### config.mk
export PLATFORM = asap7
export DESIGN_NAME = alu_mdu
export DESIGN_NICKNAME = d
export VERILOG_FILES = /design/src/rtl/alu_mdu.sv
export SDC_FILE = /design/constraint.sdc
export NUM_CORES = 1
export LEC_CHECK = 0
export ABC_AREA = 1
export BUFFER_PORTS_ARGS = -buffer_cell BUFx2_ASAP7_75t_R
export CORE_MARGIN = 2
export CORE_UTILIZATION = 58
export CORNER = TC
export DETAILED_ROUTE_END_ITERATION = 6
export MAX_ROUTING_LAYER = M5
export PLACE_DENSITY = 0.82
export SLEW_MARGIN = 20
export SYNTH_ARGS = -nofsm -noshare
export SYNTH_HDL_FRONTEND = slang
export SYNTH_SLANG_ARGS = --single-unit
export TNS_END_PERCENT = 30
### constraint.sdc
# times in ps, capacitances in fF
create_clock -name clk -period 1045 [get_ports clk]
set_input_delay 261.25 -clock clk [delete_from_list [all_inputs] [get_ports clk]]
set_output_delay 261.25 -clock clk [all_outputs]
set_load 10 [all_outputs]
### src/rtl/alu_mdu.sv
// Single-cycle ALU plus an iterative multiply/divide unit.
// The sequencer does one shift-add or restoring-divide step per cycle and writes the HI/LO pair.
module alu_mdu #(
  parameter int WIDTH   = 32,
  parameter int SHAMT_W = $clog2(WIDTH)
) (
  input  logic               clk,
  input  logic               rst,
  input  logic [WIDTH-1:0]   Op_A,
  input  logic [WIDTH-1:0]   Op_B,
  input  logic [4:0]         ALUctrl,
  input  logic [SHAMT_W-1:0] Shamt,
  input  logic               Start,
  output logic [WIDTH-1:0]   Alu_Result,
  output logic               Zero,
  output logic               Overflow,
  output logic               Busy,
  output logic               Done,
  output logic [WIDTH-1:0]   Hi,
  output logic [WIDTH-1:0]   Lo
);

  localparam int CNT_W = $clog2(WIDTH);

  typedef enum logic [4:0] {
    OP_AND  = 5'b00000,
    OP_OR   = 5'b00001,
    OP_ADD  = 5'b00010,
    OP_XOR  = 5'b00011,
    OP_SLL  = 5'b00100,
    OP_SUB  = 5'b00110,
    OP_SLT  = 5'b00111,
    OP_SRL  = 5'b01000,
    OP_SRA  = 5'b01001,
    OP_LUI  = 5'b01010,
    OP_SLTU = 5'b01011,
    OP_NOR  = 5'b01100,
    OP_SLLV = 5'b01101,
    OP_MFHI = 5'b01110,
    OP_MFLO = 5'b01111
  } alu_op_e;

  typedef enum logic [1:0] {
    S_IDLE,
    S_RUN,
    S_DONE
  } state_e;

  // ---------------- combinational ALU ----------------
  logic [WIDTH-1:0] sum, diff;

  assign sum  = Op_A + Op_B;
  assign diff = Op_A - Op_B;
  assign Zero = (Op_A == Op_B);

  always_comb begin
    Alu_Result = '0;
    Overflow   = 1'b0;
    case (ALUctrl)
      OP_AND:  Alu_Result = Op_A & Op_B;
      OP_OR:   Alu_Result = Op_A | Op_B;
      OP_XOR:  Alu_Result = Op_A ^ Op_B;
      OP_NOR:  Alu_Result = ~(Op_A | Op_B);
      OP_ADD: begin
        Alu_Result = sum;
        Overflow   = (Op_A[WIDTH-1] == Op_B[WIDTH-1]) && (sum[WIDTH-1] != Op_A[WIDTH-1]);
      end
      OP_SUB: begin
        Alu_Result = diff;
        Overflow   = (Op_A[WIDTH-1] != Op_B[WIDTH-1]) && (diff[WIDTH-1] != Op_A[WIDTH-1]);
      end
      OP_SLT:  Alu_Result = {{(WIDTH-1){1'b0}}, $signed(Op_A) < $signed(Op_B)};
      OP_SLTU: Alu_Result = {{(WIDTH-1){1'b0}}, Op_A < Op_B};
      OP_SLL:  Alu_Result = Op_B << Shamt;
      OP_SRL:  Alu_Result = Op_B >> Shamt;
      OP_SRA:  Alu_Result = $unsigned($signed(Op_B) >>> Shamt);
      OP_SLLV: Alu_Result = Op_B << Op_A[SHAMT_W-1:0];
      OP_LUI:  Alu_Result = Op_B << (WIDTH / 2);
      OP_MFHI: Alu_Result = Hi;
      OP_MFLO: Alu_Result = Lo;
      default: Alu_Result = '0;
    endcase
  end

  // ---------------- mul/div sequencer ----------------
  state_e             state, state_nx;
  logic               load;
  logic               start_ok;
  logic               last;
  logic [CNT_W-1:0]   cnt;
  logic [WIDTH-1:0]   work_hi, work_lo, mcand;
  logic               is_div, neg_hi, neg_lo;

  assign start_ok = Start && (ALUctrl[4:2] == 3'b100);
  assign last     = (cnt == CNT_W'(WIDTH - 1));
  assign Busy     = (state == S_RUN);
  assign Done     = (state == S_DONE);

  always_ff @(posedge clk or posedge rst) begin
    if (rst) state <= S_IDLE;
    else     state <= state_nx;
  end

  always_comb begin
    state_nx = state;
    load     = 1'b0;
    case (state)
      S_IDLE: if (start_ok) begin
        state_nx = S_RUN;
        load     = 1'b1;
      end
      S_RUN:  if (last) state_nx = S_DONE;
      S_DONE: if (start_ok) begin
        state_nx = S_RUN;
        load     = 1'b1;
      end else begin
        state_nx = S_IDLE;
      end
      default: state_nx = S_IDLE;
    endcase
  end

  // Operand magnitudes and result-sign flags captured at launch
  logic               signed_op, a_neg, b_neg, b_zero;
  logic [WIDTH-1:0]   mag_a, mag_b;

  assign signed_op = ~ALUctrl[0];
  assign a_neg     = signed_op & Op_A[WIDTH-1];
  assign b_neg     = signed_op & Op_B[WIDTH-1];
  assign b_zero    = (Op_B == '0);
  assign mag_a     = a_neg ? -Op_A : Op_A;
  assign mag_b     = b_neg ? -Op_B : Op_B;

  // One iteration: work_hi is the product accumulator or partial remainder,
  // work_lo is the multiplier being consumed or the dividend turning into the quotient.
  logic [WIDTH:0]     madd, dtrial;
  logic [WIDTH-1:0]   step_hi, step_lo;

  always_comb begin
    madd   = {1'b0, work_hi} + (work_lo[0] ? {1'b0, mcand} : '0);
    dtrial = {work_hi, work_lo[WIDTH-1]} - {1'b0, mcand};
    if (is_div) begin
      if (!dtrial[WIDTH]) begin
        step_hi = dtrial[WIDTH-1:0];
        step_lo = {work_lo[WIDTH-2:0], 1'b1};
      end else begin
        step_hi = {work_hi[WIDTH-2:0], work_lo[WIDTH-1]};
        step_lo = {work_lo[WIDTH-2:0], 1'b0};
      end
    end else begin
      {step_hi, step_lo} = {madd, work_lo[WIDTH-1:1]};
    end
  end

  logic [2*WIDTH-1:0] prod_neg;
  logic [WIDTH-1:0]   fin_hi, fin_lo;

  assign prod_neg = -{step_hi, step_lo};

  always_comb begin
    if (is_div) begin
      fin_hi = neg_hi ? -step_hi : step_hi;
      fin_lo = neg_lo ? -step_lo : step_lo;
    end else begin
      {fin_hi, fin_lo} = neg_hi ? prod_neg : {step_hi, step_lo};
    end
  end

  // A zero divisor naturally yields quotient all-ones and remainder = |dividend|;
  // suppressing the quotient negation keeps Lo all-ones for signed DIV too.
  always_ff @(posedge clk or posedge rst) begin
    if (rst) begin
      cnt     <= '0;
      work_hi <= '0;
      work_lo <= '0;
      mcand   <= '0;
      is_div  <= 1'b0;
      neg_hi  <= 1'b0;
      neg_lo  <= 1'b0;
      Hi      <= '0;
      Lo      <= '0;
    end else if (load) begin
      cnt     <= '0;
      work_hi <= '0;
      work_lo <= mag_a;
      mcand   <= mag_b;
      is_div  <= ALUctrl[1];
      neg_hi  <= ALUctrl[1] ? a_neg : (a_neg ^ b_neg);
      neg_lo  <= (a_neg ^ b_neg) & ~(ALUctrl[1] & b_zero);
    end else if (state == S_RUN) begin
      cnt     <= cnt + CNT_W'(1);
      work_hi <= step_hi;
      work_lo <= step_lo;
      if (last) begin
        Hi <= fin_hi;
        Lo <= fin_lo;
      end
    end
  end

endmodule

### asap7_excerpts/config.mk
# Some lines of asap7/config.mk
# The design's config.mk overrides what is set with ?=.
export DONT_USE_CELLS          = *x1p*_ASAP7* *xp*_ASAP7*
export DONT_USE_CELLS          += SDF* ICG*
export IO_PLACER_H             ?= M4
export IO_PLACER_V             ?= M5
export PLACE_DENSITY ?= 0.60
export MIN_ROUTING_LAYER       ?= M2
export MIN_CLK_ROUTING_LAYER   ?= M4
export MAX_ROUTING_LAYER       ?= M7
### asap7_excerpts/tech.lef
# Some lines of asap7/lef/asap7_tech_1x_201209.lef
LAYER M1
  TYPE ROUTING ;
  DIRECTION VERTICAL ;
  PITCH 0.036 ;
  WIDTH 0.018 ;
END M1
LAYER M2
  TYPE ROUTING ;
  DIRECTION HORIZONTAL ;
  WIDTH 0.018 ;
  PITCH 0.045 0.036 ;
END M2
LAYER M3
  TYPE ROUTING ;
  DIRECTION VERTICAL ;
  PITCH 0.036 ;
  WIDTH 0.018 ;
END M3
LAYER M4
  TYPE ROUTING ;
  DIRECTION HORIZONTAL ;
  PITCH 0.048 ;
  WIDTH 0.024 ;
END M4
LAYER M5
  TYPE ROUTING ;
  DIRECTION VERTICAL ;
  PITCH 0.048 ;
  WIDTH 0.024 ;
END M5
LAYER M6
  TYPE ROUTING ;
  DIRECTION HORIZONTAL ;
  PITCH 0.064 ;
  WIDTH 0.032 ;
END M6
LAYER M7
  TYPE ROUTING ;
  DIRECTION VERTICAL ;
  PITCH 0.064 ;
  WIDTH 0.032 ;
  TYPE ROUTING ;
  DIRECTION VERTICAL ;
END M7
# Some lines of asap7/lef/asap7sc7p5t_28_R_1x_220121a.lef
SITE asap7sc7p5t
  CLASS CORE ;
  SIZE 0.054 BY 0.270 ;
END asap7sc7p5t
### asap7_excerpts/setRC.tcl
# Some lines of asap7/setRC.tcl
# kohm/um and fF/um, for estimates until the routed wires are extracted.
set_layer_rc -layer M2 -resistance 4.62311E-02 -capacitance 1.84542E-01
set_layer_rc -layer M3 -resistance 3.63251E-02 -capacitance 1.53955E-01
set_layer_rc -layer M4 -resistance 2.03083E-02 -capacitance 1.89434E-01
set_layer_rc -layer M5 -resistance 1.93005E-02 -capacitance 1.71593E-01
set_layer_rc -layer M6 -resistance 1.18619E-02 -capacitance 1.76146E-01
set_layer_rc -layer M7 -resistance 1.25311E-02 -capacitance 1.47030E-01
set_wire_rc -signal -resistance 3.23151E-02 -capacitance 1.73323E-01
set_wire_rc -clock -resistance 5.13971E-02 -capacitance 1.44549E-01
### asap7_excerpts/cells.lib
/* An excerpt, not the whole library; the values are those that the flow read. It holds, for a
   selection of cell families, the type with the most instances after synthesis (run 1). Some cells
   of the worst setup path after layout (run 1) are included. Delay tables are given for some arcs
   of that path, cut to the rows and columns near its slews and loads. The other tables are samples,
   cut to their first index points. All files have the units and conditions of the first. Other
   cells, attributes and tables are omitted. */
/* asap7/lib/NLDM/asap7sc7p5t_AO_RVT_TT_nldm_211120.lib.gz */
library (asap7sc7p5t_AO_RVT_TT_nldm_211120) {
  delay_model : table_lookup;
  capacitive_load_unit (1,ff);
  leakage_power_unit : "1pW";
  time_unit : "1ps";
  voltage_unit : "1V";
  nom_temperature : 25;
  nom_voltage : 0.7;
  operating_conditions (PVT_0P7V_25C) {
    process : 1;
    temperature : 25;
    voltage : 0.7;
  }
  lu_table_template (delay_template_7x7_x1) {
    variable_1 : input_net_transition;
    variable_2 : total_output_net_capacitance;
  }
  cell (AO21x1_ASAP7_75t_R) {
    area : 0.08748;
    leakage_power () {
      value : 121.333;
    }
    pin (Y) {
      direction : output;
      function : "(A1 * A2) + (B)";
    }
    pin (A1) {
      direction : input;
      capacitance : 0.556025;
    }
    pin (A2) {
      direction : input;
      capacitance : 0.57002;
    }
    pin (B) {
      direction : input;
      capacitance : 0.570737;
    }
  }
  cell (AOI21x1_ASAP7_75t_R) {
    area : 0.11664;
    pin (Y) {
      direction : output;
      function : "(!A1 * !B) + (!A2 * !B)";
      timing () {
        related_pin : "A2";
        timing_sense : negative_unate;
        timing_type : combinational;
        cell_rise (delay_template_7x7_x1) {
          index_1 ("20, 40");
          index_2 ("1.44, 2.88");
          values ( \
            "17.1697, 22.8172", \
            "21.3561, 27.8388" \
          );
        }
      }
    }
    pin (A1) {
      direction : input;
      capacitance : 1.11252;
    }
    pin (A2) {
      direction : input;
      capacitance : 0.963289;
    }
    pin (B) {
      direction : input;
      capacitance : 1.13437;
    }
  }
}
/* asap7/lib/NLDM/asap7sc7p5t_INVBUF_RVT_TT_nldm_220122.lib.gz */
library (asap7sc7p5t_INVBUF_RVT_TT_nldm_211120) {
  lu_table_template (delay_template_7x7_x1) {
    variable_1 : input_net_transition;
    variable_2 : total_output_net_capacitance;
  }
  cell (INVx1_ASAP7_75t_R) {
    area : 0.04374;
    leakage_power () {
      value : 51.1588;
    }
    pin (Y) {
      direction : output;
      function : "!A";
      timing () {
        related_pin : "A";
        timing_sense : negative_unate;
        timing_type : combinational;
        cell_rise (delay_template_7x7_x1) {
          index_1 ("20, 40, 80");
          index_2 ("1.44, 2.88, 5.76");
          values ( \
            "15.2686, 21.1646, 32.4575", \
            "20.6986, 28.2361, 39.9619", \
            "28.1233, 38.7407, 54.3196" \
          );
        }
      }
    }
    pin (A) {
      direction : input;
      capacitance : 0.619928;
    }
  }
}
/* asap7/lib/NLDM/asap7sc7p5t_SIMPLE_RVT_TT_nldm_211120.lib.gz */
library (asap7sc7p5t_SIMPLE_RVT_TT_nldm_211120) {
  lu_table_template (delay_template_7x7_x1) {
    variable_1 : input_net_transition;
    variable_2 : total_output_net_capacitance;
  }
  power_lut_template (power_template_7x7_x1) {
    variable_1 : input_transition_time;
    variable_2 : total_output_net_capacitance;
  }
  cell (AND2x2_ASAP7_75t_R) {
    area : 0.08748;
    leakage_power () {
      value : 149.786;
    }
    pin (Y) {
      direction : output;
      function : "(A * B)";
    }
    pin (A) {
      direction : input;
      capacitance : 0.483326;
    }
    pin (B) {
      direction : input;
      capacitance : 0.526322;
    }
  }
  cell (NAND2x1_ASAP7_75t_R) {
    area : 0.08748;
    leakage_power () {
      value : 91.2355;
    }
    pin (Y) {
      direction : output;
      function : "(!A) + (!B)";
      timing () {
        related_pin : "B";
        timing_sense : negative_unate;
        timing_type : combinational;
        cell_rise (delay_template_7x7_x1) {
          index_1 ("10, 20, 40");
          index_2 ("1.44, 2.88");
          values ( \
            "13.1686, 19.0423", \
            "16.7799, 22.6515", \
            "22.5123, 29.8862" \
          );
        }
      }
    }
    pin (A) {
      direction : input;
      capacitance : 0.990183;
    }
    pin (B) {
      direction : input;
      capacitance : 0.990331;
    }
  }
  cell (NOR2x1_ASAP7_75t_R) {
    area : 0.08748;
    leakage_power () {
      value : 82.0628;
    }
    pin (Y) {
      direction : output;
      function : "(!A * !B)";
      internal_power () {
        related_pin : "B";
        rise_power (power_template_7x7_x1) {
          index_1 ("5, 10");
          index_2 ("0.72, 1.44, 2.88");
          values ( \
            "0.228081, 0.232551, 0.235763", \
            "0.22085, 0.227728, 0.229636" \
          );
        }
      }
    }
    pin (A) {
      direction : input;
      capacitance : 1.00136;
    }
    pin (B) {
      direction : input;
      capacitance : 1.01718;
    }
  }
  cell (OR3x1_ASAP7_75t_R) {
    area : 0.08748;
    pin (Y) {
      direction : output;
      function : "(A) + (B) + (C)";
      timing () {
        related_pin : "A";
        timing_sense : positive_unate;
        timing_type : combinational;
        cell_fall (delay_template_7x7_x1) {
          index_1 ("20, 40");
          index_2 ("0.72, 1.44, 2.88");
          values ( \
            "29.6559, 33.2429, 39.1567", \
            "35.1281, 38.7962, 44.7739" \
          );
        }
      }
    }
    pin (A) {
      direction : input;
      capacitance : 0.591509;
    }
    pin (B) {
      direction : input;
      capacitance : 0.553062;
    }
    pin (C) {
      direction : input;
      capacitance : 0.553348;
    }
  }
}
# Word level (Yosys, flattened, before mapping)
# Index checks and enable logic that the tools add are counted.
[word_totals]
elab_cells = 100
out_inout_bits = 100
regBits = 170
inputBits = 77
[op_classes]
shifts = 4
n_eq_ne = 25
addsub = 10
n_lt_le_gt_ge = 2
muxes = 27
n_bitwise = 12
n_reduce_logical = 10
[op_table]
columns = ["cell", "n"]
rows = [
  ["32-bit case mux with 15 select lines", 1],
  ["32-bit 2-to-1 mux", 14],
  ["32-bit negator", 4],
  ["32-bit less-than comparator", 2],
  ["64-bit 2-to-1 mux", 1],
  ["64-bit negator", 1],
  ["32-bit by 5-bit << shifter with 32-bit output", 2],
  ["5-bit by 4-bit == test with 1-bit output (second input constant)", 8],
  ["32-bit by 32-bit adder with 33-bit output", 1],
  ["33-bit by 32-bit subtractor with 33-bit output", 1],
  ["32-bit adder", 1],
  ["32-bit bitwise AND", 1],
  ["32-bit == test", 1],
  ["32-bit logical NOT", 1],
  ["32-bit inverter", 1],
  ["32-bit bitwise OR", 1],
  ["32-bit by 5-bit >> shifter with 32-bit output", 1],
  ["32-bit by 5-bit >>> shifter with 32-bit output", 1],
  ["32-bit subtractor", 1],
  ["32-bit bitwise XOR", 1],
  ["5-bit by 3-bit == test with 1-bit output (second input constant)", 3],
  ["5-bit by 2-bit == test with 1-bit output (second input constant)", 2],
  ["5-bit 2-to-1 mux", 2],
  ["2-bit case mux with 3 select lines", 1],
  ["other kinds (23)", 37],
]

# Depth between registers and ports, before layout
# Gate-level depths: netlist (run 1).
[logic_depth]
depth_word = 6
ltp_mapped = 24
depth_no_buf = 23

# Worst setup path before layout (run 1)
# No wires, ideal clock.
[synth_timing]
kind = "input to output"
from = "input Op_A[0]"
to = "output Alu_Result[31]"
arrival_time_ps = 721.9
path_stages = 21
n_path_buf = 1
t_required_ps = 783.8
path_slack_ps = 61.9
path_cell_list = "BUFx2 -> AND2x2 -> FAx1 -> INVx1 -> FAx1 -> INVx1 -> AO21x1 -> NAND2x1 -> AO21x1 -> OR3x1 -> NAND2x1 -> NAND2x1 -> NAND2x1 -> NAND2x1 -> AOI21x1 -> AOI21x1 -> NOR2x1 -> AOI21x1 -> XOR2x2 -> AOI21x1 -> NAND2x1"
[synth_via]
elab_chain_cells = 2
elab_cells_between_ends = 4
classes_between = "2 x add/sub; 1 x shift; 1 x mux"
[synth_rtl]
columns = ["element", "line_no", "text"]
rows = [
  ["start, declared", "9", "input logic [WIDTH-1:0] Op_A,"],
  ["32-bit subtractor (tied with other cells)", "53", "assign diff = Op_A - Op_B;"],
  ["32-bit case mux with 15 select lines *", "59", "case (ALUctrl)"],
  ["end, declared", "14", "output logic [WIDTH-1:0] Alu_Result,"],
]
# Every way passes the cells marked *; elsewhere a longest branch is shown, timed or not.

# Worst setup path after layout (run 1)
# Ends and elaborated chain as after synthesis.

# Cells and area after synthesis (run 1), for the excerpt's cell types
[synth_cells_by_type]
columns = ["cell", "n", "area_um2"]
rows = [
  ["INVx1", 571, 24.976],
  ["NOR2x1", 561, 49.076],
  ["AO21x1", 531, 46.452],
  ["NAND2x1", 398, 34.817],
  ["AND2x2", 273, 23.882],
  ["AOI21x1", 250, 29.160],
  ["OR3x1", 69, 6.036],
  ["other types (42)", 1579, 231.545],
  ["total", 4232, 445.944],
]

# Cell delays on the worst setup path of the routed design (run 1)
# Loads are pin plus wire capacitance. Wire resistance can move a delay away from a plain table lookup.
[layout_path_start]
kind = "input to output"
port_arrival_ps = 261.2
[layout_path_arcs]
columns = ["cell", "arc", "edges", "input_wire_delay_ps", "input_transition_ps", "fanout", "output_load_fF", "arc_delay_ps"]
rows = [
  ["BUFx2", "A -> Y", "rise -> rise", 0.2, 0.6, 2, 2.31, 17.5],
  ["AND2x2", "B -> Y", "rise -> rise", 0.4, 14.7, 1, 3.31, 26.8],
  ["FAx1", "CI -> CON", "rise -> fall", 0.7, 20.4, 2, 1.42, 23.2],
  ["INVx1", "A -> Y", "fall -> rise", 0.1, 35.5, 1, 1.57, 20.1],
  ["FAx1", "CI -> CON", "rise -> fall", 0.1, 23.1, 2, 1.41, 24.0],
  ["INVx1", "A -> Y", "fall -> rise", 0.1, 37.9, 2, 2.15, 23.7],
  ["AO21x1", "A1 -> Y", "rise -> rise", 0.2, 28.5, 2, 1.97, 26.8],
  ["NAND2x1", "B -> Y", "rise -> fall", 0.1, 22.1, 1, 0.92, 11.3],
  ["AO21x1", "A1 -> Y", "fall -> fall", 0.1, 12.7, 3, 2.84, 30.1],
  ["OR3x1", "A -> Y", "fall -> fall", 0.3, 24.7, 1, 1.11, 32.9],
  ["NAND2x1", "B -> Y", "fall -> rise", 0.1, 14.8, 2, 2.60, 19.5],
  ["NAND2x1", "B -> Y", "rise -> fall", 0.4, 30.4, 2, 2.49, 19.0],
  ["NAND2x1", "B -> Y", "fall -> rise", 0.3, 23.7, 2, 2.09, 20.6],
  ["NAND2x1", "B -> Y", "rise -> fall", 0.1, 25.9, 3, 2.79, 18.9],
  ["AOI21x1", "A2 -> Y", "fall -> rise", 0.2, 24.1, 2, 2.65, 22.7],
  ["AOI21x1", "A2 -> Y", "rise -> fall", 0.5, 31.5, 2, 2.93, 20.0],
  ["NOR2x1", "B -> Y", "fall -> rise", 0.6, 26.5, 2, 2.21, 20.6],
  ["AOI21x1", "A2 -> Y", "rise -> fall", 0.2, 27.2, 3, 2.69, 18.5],
  ["XOR2x2", "A -> Y", "fall -> rise", 0.2, 24.2, 1, 1.05, 37.1],
  ["AOI21x1", "A2 -> Y", "rise -> fall", 0.1, 11.8, 1, 1.06, 10.4],
  ["NAND2x1", "A -> Y", "fall -> rise", 0.1, 29.0, 1, 0.89, 19.1],
  ["BUFx2", "A -> Y", "rise -> rise", 0.1, 19.0, 1, 10.28, 39.5],
]
[layout_path_end]
arrival_time_ps = 769.8
t_required_ps = 783.7
path_slack_ps = 14.0

==> results of run 1 <==
-- state kept, by name, summed over array words and instances, names as in the netlist --
register and cells:
state 2, Lo 32, work_hi 32, Hi 32, mcand 32, is_div 1
neg_lo 1, work_lo 32, cnt 5, neg_hi 1
-- cell type report --
cell class / count / area [um2]
multi-input combinational: 3239 / 337
fill: 4221 / 291
sequential: 170 / 64.4
inverter: 590 / 26.2
timing repair buffer: 247 / 20.4
tap: 256 / 7.46
tie: 170 / 7.44
clock buffer: 21 / 5.86
clock inverter: 11 / 2.25
-- path summary, 6_finish.rpt --
path	depth (start not counted)	endpoint
setup / recovery	22	Alu_Result[31]
hold / removal	1	Lo[4]$_DFFE_PP0P_
setup reg to reg	21	Hi[30]$_DFFE_PP0P_
hold reg to reg	1	Lo[4]$_DFFE_PP0P_
max in group asynchronous	4	mcand[28]$_DFFE_PP0P_
min in group asynchronous	2	Lo[5]$_DFFE_PP0P_
-- power by group --
group	total, mW	switching (mW)	internal [mW]	leakage, nW
combinational	2.40	1.50	0.904	325
clock	0.221	0.0955	0.125	10.7
sequential	0.412	0.116	0.295	29.9
-- cell usage after synthesis (all sizes together), types with 28 or more instances --
master     instances  area, um2
XNOR2             41       6.60
OA21             175       17.9
AND2             275       24.2
AOI21            250       29.2
OAI22             29       4.23
XOR2             175       28.1
NOR2             576       51.3
INV              590       26.1
NAND3             34       5.72
AND3             115       10.1
AO221             46       6.71
AO22              31       4.07
AO32              74       8.63
NAND2            421       38.2
AOI22             28       4.08
BUF              232       18.8
DFFASRHQN        170       64.4
OR3               69       6.04
OAI21            228       26.6
AO21             534       46.8
-- critical path, stage by stage --
cell and delay (ps):
BUFx2 17, AND2x2 27, FAx1 23, INVx1 20, FAx1 24, INVx1 24
AO21x1 27, NAND2x1 11, AO21x1 30, OR3x1 33, NAND2x1 19, NAND2x1 19
NAND2x1 21, NAND2x1 19, AOI21x1 23, AOI21x1 20, NOR2x1 21, AOI21x1 19
XOR2x2 37, AOI21x1 10, NAND2x1 19, BUFx2 40
-- timing repair --
| item | 4_1_cts | 5_1_grt |
|---|---|---|
| hold buffers | 0 | 0 |
| endpoints found under the setup margin | 0 | 2 |
| gates resized for setup | 0 | 3 |
-- per-layer routing --
| metal | up-vias | GRT usage | wire (um) |
|---|---|---|---|
| M1 | 14292 | - | - |
| M2 | 21331 | 0.337 | 3970 |
| M3 | 4426 | 0.342 | 6950 |
| M4 | 698 | 0.0846 | 2820 |
| M5 | 0 | 0.0613 | 924 |
| M6 | 0 | - | 0 |
| M7 | - | - | 0 |
-- kinds of logic (layout without fill, tap and decap cells) --
kind of cell	Yosys count	count (layout)	share of synthesized area
XOR/XNOR	216	216	0.0779
flip-flops	170	170	0.145
other	1	170	0.0000981
buffers and inverters	822	869	0.101
AND/OR/NAND/NOR	1572	1572	0.325
adder cells (fa/ha/maj)	7	7	0.00288
AO/OA/AOI/OAI	1444	1444	0.349
-- through the flow --
step	power (mW)	area (um2)	utilization	instances
floorplan	2.49	453	-	4401
global placement	2.74	461	0.606	4667
detailed placement	2.76	461	0.606	4667
CTS	2.98	469	0.616	4699
global route	3.12	471	0.618	4704
finish	3.04	471	0.618	4704
==> metrics.txt, run 1 <==
outcome=finished clean; beginning of the critical path=Op_A[0]; die outline height=31.7 um; Async S/R FF share, synth=1.00; pin count of the biggest net entering global routing=106; Clock transition at path regs=14 ps; antenna-violating nets left=0; detailed-route via count=40747; average detailed-routed wire length per instance=3.12 um; count of input and output buffers=176; area inside the core boundary=761 um2; worst endpoint required time=784 ps; number of hold violations in the final report=0; Congestion Overflow GR=0; fraction of final layout cells sized beyond drive strength 1=0.237; standard-cell row count=102; wire length of the first global-routing pass=20900 um; global routing usage summed across all routing layers=0.219; count of routing violations after the opening detailed-route iteration=1186; final-report max-slew violation count=0; pin slew with the least headroom to its limit=243 ps; final critical-path share of the clock period=0.987; TritonRoute pass-1 iters=6; number of buffers created by CTS=17; number of nets in the finished design=4517; Max Fclk=970 MHz; global placer's final weighted congestion=0.881; worst skew pair latency=92 ps; worst slew slack as a fraction of its limit=0.239; maximum root-to-sink buffer count=2; most used cells in the layout excluding fill and tap cells=INVx1, NOR2x1, AO21x1; syn avg cell area=0.105 um2; kind of start point of the critical path=input port; number of storage elements in the synthesis netlist=170; setup TNS after final layout=0 ps; Setup Fix Bufs, Post-CTS=0; register-to-register setup slack=282 ps; Max-cap violations=0; number of I/O pins=177; dominant synthesized flop cell=DFFASRHQNx1; static leakage=366 nW; number of warnings reported in the yosys synthesis log=1; final worst path period need=1031 ps; power density relative to cell area=6450 nW/um2; diodes inserted=0; Place WS=17.8 ps; most common library cell in the layout ignoring fill and taps=INVx1; total number of H-tree levels=4; sum of net half-perimeters after detailed placement=11800 um; hold path startpoint=Lo[4]$_DFFE_PP0P_; Fin Clk Skew=16.5 ps; Syn-to-layout area delta=5.55%; startpoint-to-endpoint class of the critical path=in2out; number of instances in the synthesized netlist=4232; number of library cell types mapped by synthesis=49; DRT Wirelength=14700 um; clock root buffer master=BUFx8; launching point of the worst reg2reg path=work_lo[0]$_DFFE_PP0P_; largest voltage drop on the vdd net=3220 uV; Die Wd=31.7 um; Vias/cell=8.66; via count of the first global-routing pass=35001; RSZ-0062 raised after global routing=no; largest fanout on the critical path=3; sequential cell area fraction in the yosys report=0.145; CTS tree=done; total setup violations reported at the end of the flow=0; count of unresolved DRC violations after routing=0; Arrival @ worst endpoint=770 ps; netlist area before placement=446 um2; worst hold-check slack=56.3 ps; endpoint class of the critical path=output port; starting density of the core=0.586; clock net sink count=170; final critical-path setup slack=14.0 ps; Die Area=1010 um2; class of the worst hold path=reg2reg
Power figures use the tool's default switching activity.
==> run 2, diff against run 1 <==
--- a/config.mk
+++ b/config.mk
@@ -8,11 +8,11 @@
 export ABC_AREA = 1
 export BUFFER_PORTS_ARGS = -buffer_cell BUFx2_ASAP7_75t_R
 export CORE_MARGIN = 2
-export CORE_UTILIZATION = 58
+export CORE_UTILIZATION = 35
 export CORNER = TC
 export DETAILED_ROUTE_END_ITERATION = 6
 export MAX_ROUTING_LAYER = M5
-export PLACE_DENSITY = 0.82
+export PLACE_DENSITY = 0.57
 export SLEW_MARGIN = 20
 export SYNTH_ARGS = -nofsm -noshare
 export SYNTH_HDL_FRONTEND = slang
==> constraint.sdc (replaced) <==
# times in ps, capacitances in fF
create_clock -name clk -period 1045 [get_ports clk]
set_input_delay 209 -clock clk [delete_from_list [all_inputs] [get_ports clk]]
set_output_delay 209 -clock clk [all_outputs]
set_load 10 [all_outputs]
==> metrics.txt, run 2 (synthesis gave the netlist of run 1 again) <==
outcome=finished clean; GR M3 Demand/Resource=0.248; number of cells after detailed placement=4720; M2 demand-to-capacity share in global routing=0.283; clock root buffer master=BUFx8; total number of H-tree levels=4; cell area after layout=470 um2; Setup Fix Bufs, Post-CTS=0; sum of net half-perimeters after detailed placement=13500 um; Final Non-Filler Cells=4756; Clock transition at path regs=14 ps; power share of the clock group=0.074; final critical-path share of the clock period=0.941; hold-fix buffer count after cts=0; clock net sink count=170; maximum root-to-sink buffer count=2; total setup violations reported at the end of the flow=0; area inside the core boundary=1260 um2; DRT Wirelength=16800 um; via count of the first global-routing pass=33844; count of routing violations after the opening detailed-route iteration=1143; number of buffers and inverters on the critical path=5; kind of start point of the critical path=input port; standard-cell row count=131; count of unresolved DRC violations after routing=0; Fin Clk Skew=15.9 ps; CTS tree=done; Congestion Overflow GR=0; routing layer with the top usage in global route=M2; largest voltage drop on the vdd net=2230 uV; count of input and output buffers=176; Arrival @ worst endpoint=774 ps; Crit path largest cell delay=62 ps; Die Wd=39.7 um; cells along the critical path=BUFx2, INVx1, OR3x1, NOR2x1, NAND2x1, OAI21x1, BUFx3, AND2x2, AO21x1, INVx1, AO21x1, NOR2x1, AO21x1, NOR2x1, AO21x1, AND2x2, OR3x1, AOI21x1, NAND2x1, BUFx2; starting density of the core=0.354; number of I/O pins=177; cell with the largest stage delay on the worst path=BUFx3; diodes inserted=0; detailed-route via count=40811; area of combinational cells with multiple inputs=337 um2; final-report max-slew violation count=0; largest fanout on the critical path=39; startpoint-to-endpoint class of the critical path=in2out; critical path's top delay family=simple AND/OR/NAND/NOR gates; most used cells in the layout excluding fill and tap cells=INVx1, NOR2x1, AO21x1; combinational power share=0.789; placed inst area=462 um2; fraction of power spent switching nets=0.565; setup TNS after final layout=0 ps; Die Area=1580 um2; average detailed-routed wire length per instance=3.53 um; worst slew slack as a fraction of its limit=0.141; number of hold violations in the final report=0; Vias/cell=8.58; cell seen most often among critical-path stages=AO21x1; pin count of the biggest net entering global routing=111; antenna-violating nets left=0; Filler Cell Count=6759; class of the worst hold path=reg2reg; final worst path period need=983 ps; fraction of final layout cells sized beyond drive strength 1=0.233; global routing usage summed across all routing layers=0.160; Max-cap violations=0; wire length of the first global-routing pass=23100 um; pin slew with the least headroom to its limit=275 ps; number of buffers created by CTS=17; RSZ-0062 raised after global routing=no; M4 usage=0.0352; total internal power=1.32 mW; worst endpoint required time=836 ps; net switching component of the power=1.72 mW; die outline height=39.7 um; global placer's final weighted congestion=0.861; Syn-to-layout area delta=5.38%; power density relative to cell area=6460 nW/um2; endpoint class of the critical path=output port; Post-CTS Resized=0; number of nets in the finished design=4497; TritonRoute pass-1 iters=6; Max Fclk=1020 MHz; static leakage=364 nW; part of the total power dissipated in sequential elements=0.137; register area=64.4 um2; worst skew pair latency=92 ps; most common library cell in the layout ignoring fill and taps=INVx1
## run 2: stage by stage
stage	hold slack (ps)	utilization	total power, mW	worst slack, ps
finish	56.6	0.373	3.04	62.1
detailed placement	56.6	0.366	2.78	85.0
global route	58.3	0.373	3.14	52.8
CTS	56.5	0.372	3.01	83.0
floorplan	54.8	-	2.49	166
global placement	56.4	0.366	2.77	83.6
## run 2: area by class of cell
type	instances	share of cell area
multi-input combinational	3239	0.716
sequential	170	0.137
inverter	590	0.0558
timing repair buffer	227	0.0393
tap	328	0.0204
tie	170	0.0158
clock buffer	22	0.0133
clock inverter	10	0.00208
## run 2: routing by layer
layer / routed length [um] / part of all wire / vias to the layer above
M7: 0 / 0 / -
M6: 0 / 0 / 0
M5: 617 / 0.037 / 0
M4: 2280 / 0.14 / 366
M3: 7990 / 0.48 / 3626
M2: 5890 / 0.35 / 22562
M1: - / - / 14257
## run 2: power by group through the flow
| stage | Combinational (mW) | Sequential, mW | Clock (mW) |
|---|---|---|---|
| after detailed placement | 2.36 | 0.417 | 0 |
| after global placement | 2.36 | 0.416 | 0 |
| final | 2.40 | 0.416 | 0.224 |
| after floorplan | 2.12 | 0.367 | 0 |
| after global routing | 2.48 | 0.421 | 0.233 |
| after CTS | 2.37 | 0.413 | 0.226 |
## run 2: path summary, 6_finish.rpt
kind,end,start,depth (start not counted),slack [ps]
max in group asynchronous,mcand[26]$_DFFE_PP0P_,rst,5,693
max,Alu_Result[30],ALUctrl[0],20,62
min reg2reg,Lo[4]$_DFFE_PP0P_,Lo[4]$_DFFE_PP0P_,1,57
min in group asynchronous,Hi[1]$_DFFE_PP0P_,rst,2,139
min,Lo[4]$_DFFE_PP0P_,Lo[4]$_DFFE_PP0P_,1,57
max reg2reg,Hi[29]$_DFFE_PP0P_,work_lo[31]$_DFFE_PP0P_,23,290
## run 2: worst reg2reg max path: cells and delay by family, from the launching register on
kind | cells | stage delay (ps)
flip-flops | 1 | 72
AND/OR/NAND/NOR | 10 | 312
buffers and inverters | 4 | 138
AO/OA/AOI/OAI | 8 | 168
adder cells (fa/ha/maj) | 1 | 41
==> run 3, diff against run 2 <==
--- a/config.mk
+++ b/config.mk
@@ -12,7 +12,7 @@
 export CORNER = TC
 export DETAILED_ROUTE_END_ITERATION = 6
 export MAX_ROUTING_LAYER = M5
-export PLACE_DENSITY = 0.57
+export PLACE_DENSITY = 0.6
 export SLEW_MARGIN = 20
 export SYNTH_ARGS = -nofsm -noshare
 export SYNTH_HDL_FRONTEND = slang
==> metrics.txt, run 3 (synthesis gave the netlist of run 1 again) <==
outcome=finished clean; final critical-path share of the clock period=0.929; final worst path period need=970 ps; global routing usage summed across all routing layers=0.157; register-to-register setup slack=284 ps; TritonRoute pass-1 iters=7; DRT Wirelength=16500 um; sum of net half-perimeters after detailed placement=13300 um; cell with the largest stage delay on the worst path=NOR2x1; worst hold-check slack=56.5 ps; launching point of the worst reg2reg path=work_lo[0]$_DFFE_PP0P_; hold path startpoint=Lo[20]$_DFFE_PP0P_; area inside the core boundary=1260 um2; count of routing violations after the opening detailed-route iteration=921; count of unresolved DRC violations after routing=0; power density relative to cell area=6450 nW/um2; worst skew pair latency=88 ps; starting density of the core=0.354; wire length of the first global-routing pass=22900 um; worst endpoint required time=836 ps; static leakage=363 nW; die outline height=39.7 um; startpoint-to-endpoint class of the critical path=in2out; number of buffers created by CTS=17; final-report max-slew violation count=0; clock net sink count=170; number of buffers and inverters on the critical path=4; Crit path largest cell delay=55 ps; Post-CTS Resized=0; endpoint of the most critical register-to-register path=Hi[30]$_DFFE_PP0P_; Die Wd=39.7 um; standard-cell row count=131; kind of start point of the critical path=input port; maximum root-to-sink buffer count=2; endpoint class of the critical path=output port; diodes inserted=0; most used cells in the layout excluding fill and tap cells=INVx1, NOR2x1, AO21x1; largest voltage drop on the vdd net=2480 uV; worst slew slack as a fraction of its limit=0.145; cells along the critical path=BUFx2, INVx1, OR3x1, NOR2x1, NAND2x1, OAI21x1, BUFx6f, NOR2x1, AO21x1, AND2x2, AOI21x1, NOR2x1, AO21x1, AO21x1, AND2x2, OR3x1, AOI21x1, NAND2x1, BUFx2; Arrival @ worst endpoint=761 ps; Congestion Overflow GR=0; largest fanout on the critical path=48; number of I/O pins=177; critical path's top delay family=simple AND/OR/NAND/NOR gates; average detailed-routed wire length per instance=3.47 um; via count of the first global-routing pass=33786; class of the worst hold path=reg2reg; CTS tree=done; Die Area=1580 um2; setup TNS after final layout=0 ps; utilization after layout=0.373; number of hold violations in the final report=0; clock root buffer master=BUFx8; Worst Reg-to-Reg Cells=20; Max Fclk=1030 MHz; hold-fix buffer count after cts=0; pin slew with the least headroom to its limit=273 ps; global placer's final weighted congestion=0.872; RSZ-0062 raised after global routing=no; detailed-route via count=40864; antenna-violating nets left=0; number of nets in the finished design=4499; count of input and output buffers=176; Clock transition at path regs=15 ps; number of instances on the worst hold path=1; total setup violations reported at the end of the flow=0; most common library cell in the layout ignoring fill and taps=INVx1; Max-cap violations=0; pin count of the biggest net entering global routing=108; Fin Clk Skew=10.6 ps; Hold Path End=Lo[20]$_DFFE_PP0P_; total number of H-tree levels=4; Syn-to-layout area delta=5.55%; Setup Fix Bufs, Post-CTS=0; Vias/cell=8.59; fraction of final layout cells sized beyond drive strength 1=0.233
-- run 3: cell count changes in the layout (fill, tap and decap cells not counted), moves of 2 or more --
cell,change
INVx4,-4
BUFx6f,+3
CKINVDCx5p33,+3
BUFx8,-2
INVx5,+2
-- run 3: area by class of cell --
class,instances,area [um2]
repair buffers,229,18.7
flip-flops and latches,170,64.4
clock buffers,20,5.92
tie cells,170,7.44
well taps,328,9.56
inverters,590,26.2
multi-input cells,3239,337
fillers,6749,790
clock inverters,12,1.87
-- run 3: metal layers --
layer,wire (um),GRT usage,vias up
M1,-,-,14258
M4,2250,0.0361,379
M7,0,-,-
M3,7960,0.248,3520
M5,591,0.0271,0
M6,0,-,0
M2,5710,0.275,22707
-- run 3: worst register-to-register path: cells and delay by family, from the launching register on --
kind | cells | stage delay, ps
flip-flops | 1 | 141
AO/OA/AOI/OAI | 5 | 112
buffers and inverters | 2 | 55
AND/OR/NAND/NOR | 11 | 344
adder cells (fa/ha/maj) | 1 | 49
XOR/XNOR | 1 | 32
-- run 3: worst max-delay path by stage --
stage,startpoint,to,slack (ps),depth (start not counted)
6_report,ALUctrl[0],Alu_Result[30],75,19
5_1_grt,ALUctrl[0],Alu_Result[30],57,19
4_1_cts,ALUctrl[0],Alu_Result[30],82,19
3_5_place_dp,ALUctrl[0],Alu_Result[30],82,19
3_3_place_gp,ALUctrl[0],Alu_Result[30],80,19
2_1_floorplan,Op_A[0],Alu_Result[31],166,21
-- run 3: power breakdown --
group	internal [mW]	leakage, nW	switching [mW]
Clock	0.127	10.9	0.0981
Combinational	0.897	323	1.50
Sequential	0.295	29.9	0.124
-- run 3: per-stage QoR --
step	cell area (um2)	power (mW)	setup WS [ps]	std cells
3_5_place_dp	462	2.78	82.2	4724
2_1_floorplan	453	2.49	166	4401
3_3_place_gp	462	2.77	80.4	4722
5_1_grt	471	3.14	57.4	4758
6_report	471	3.04	74.6	4758
4_1_cts	470	3.01	81.6	4756
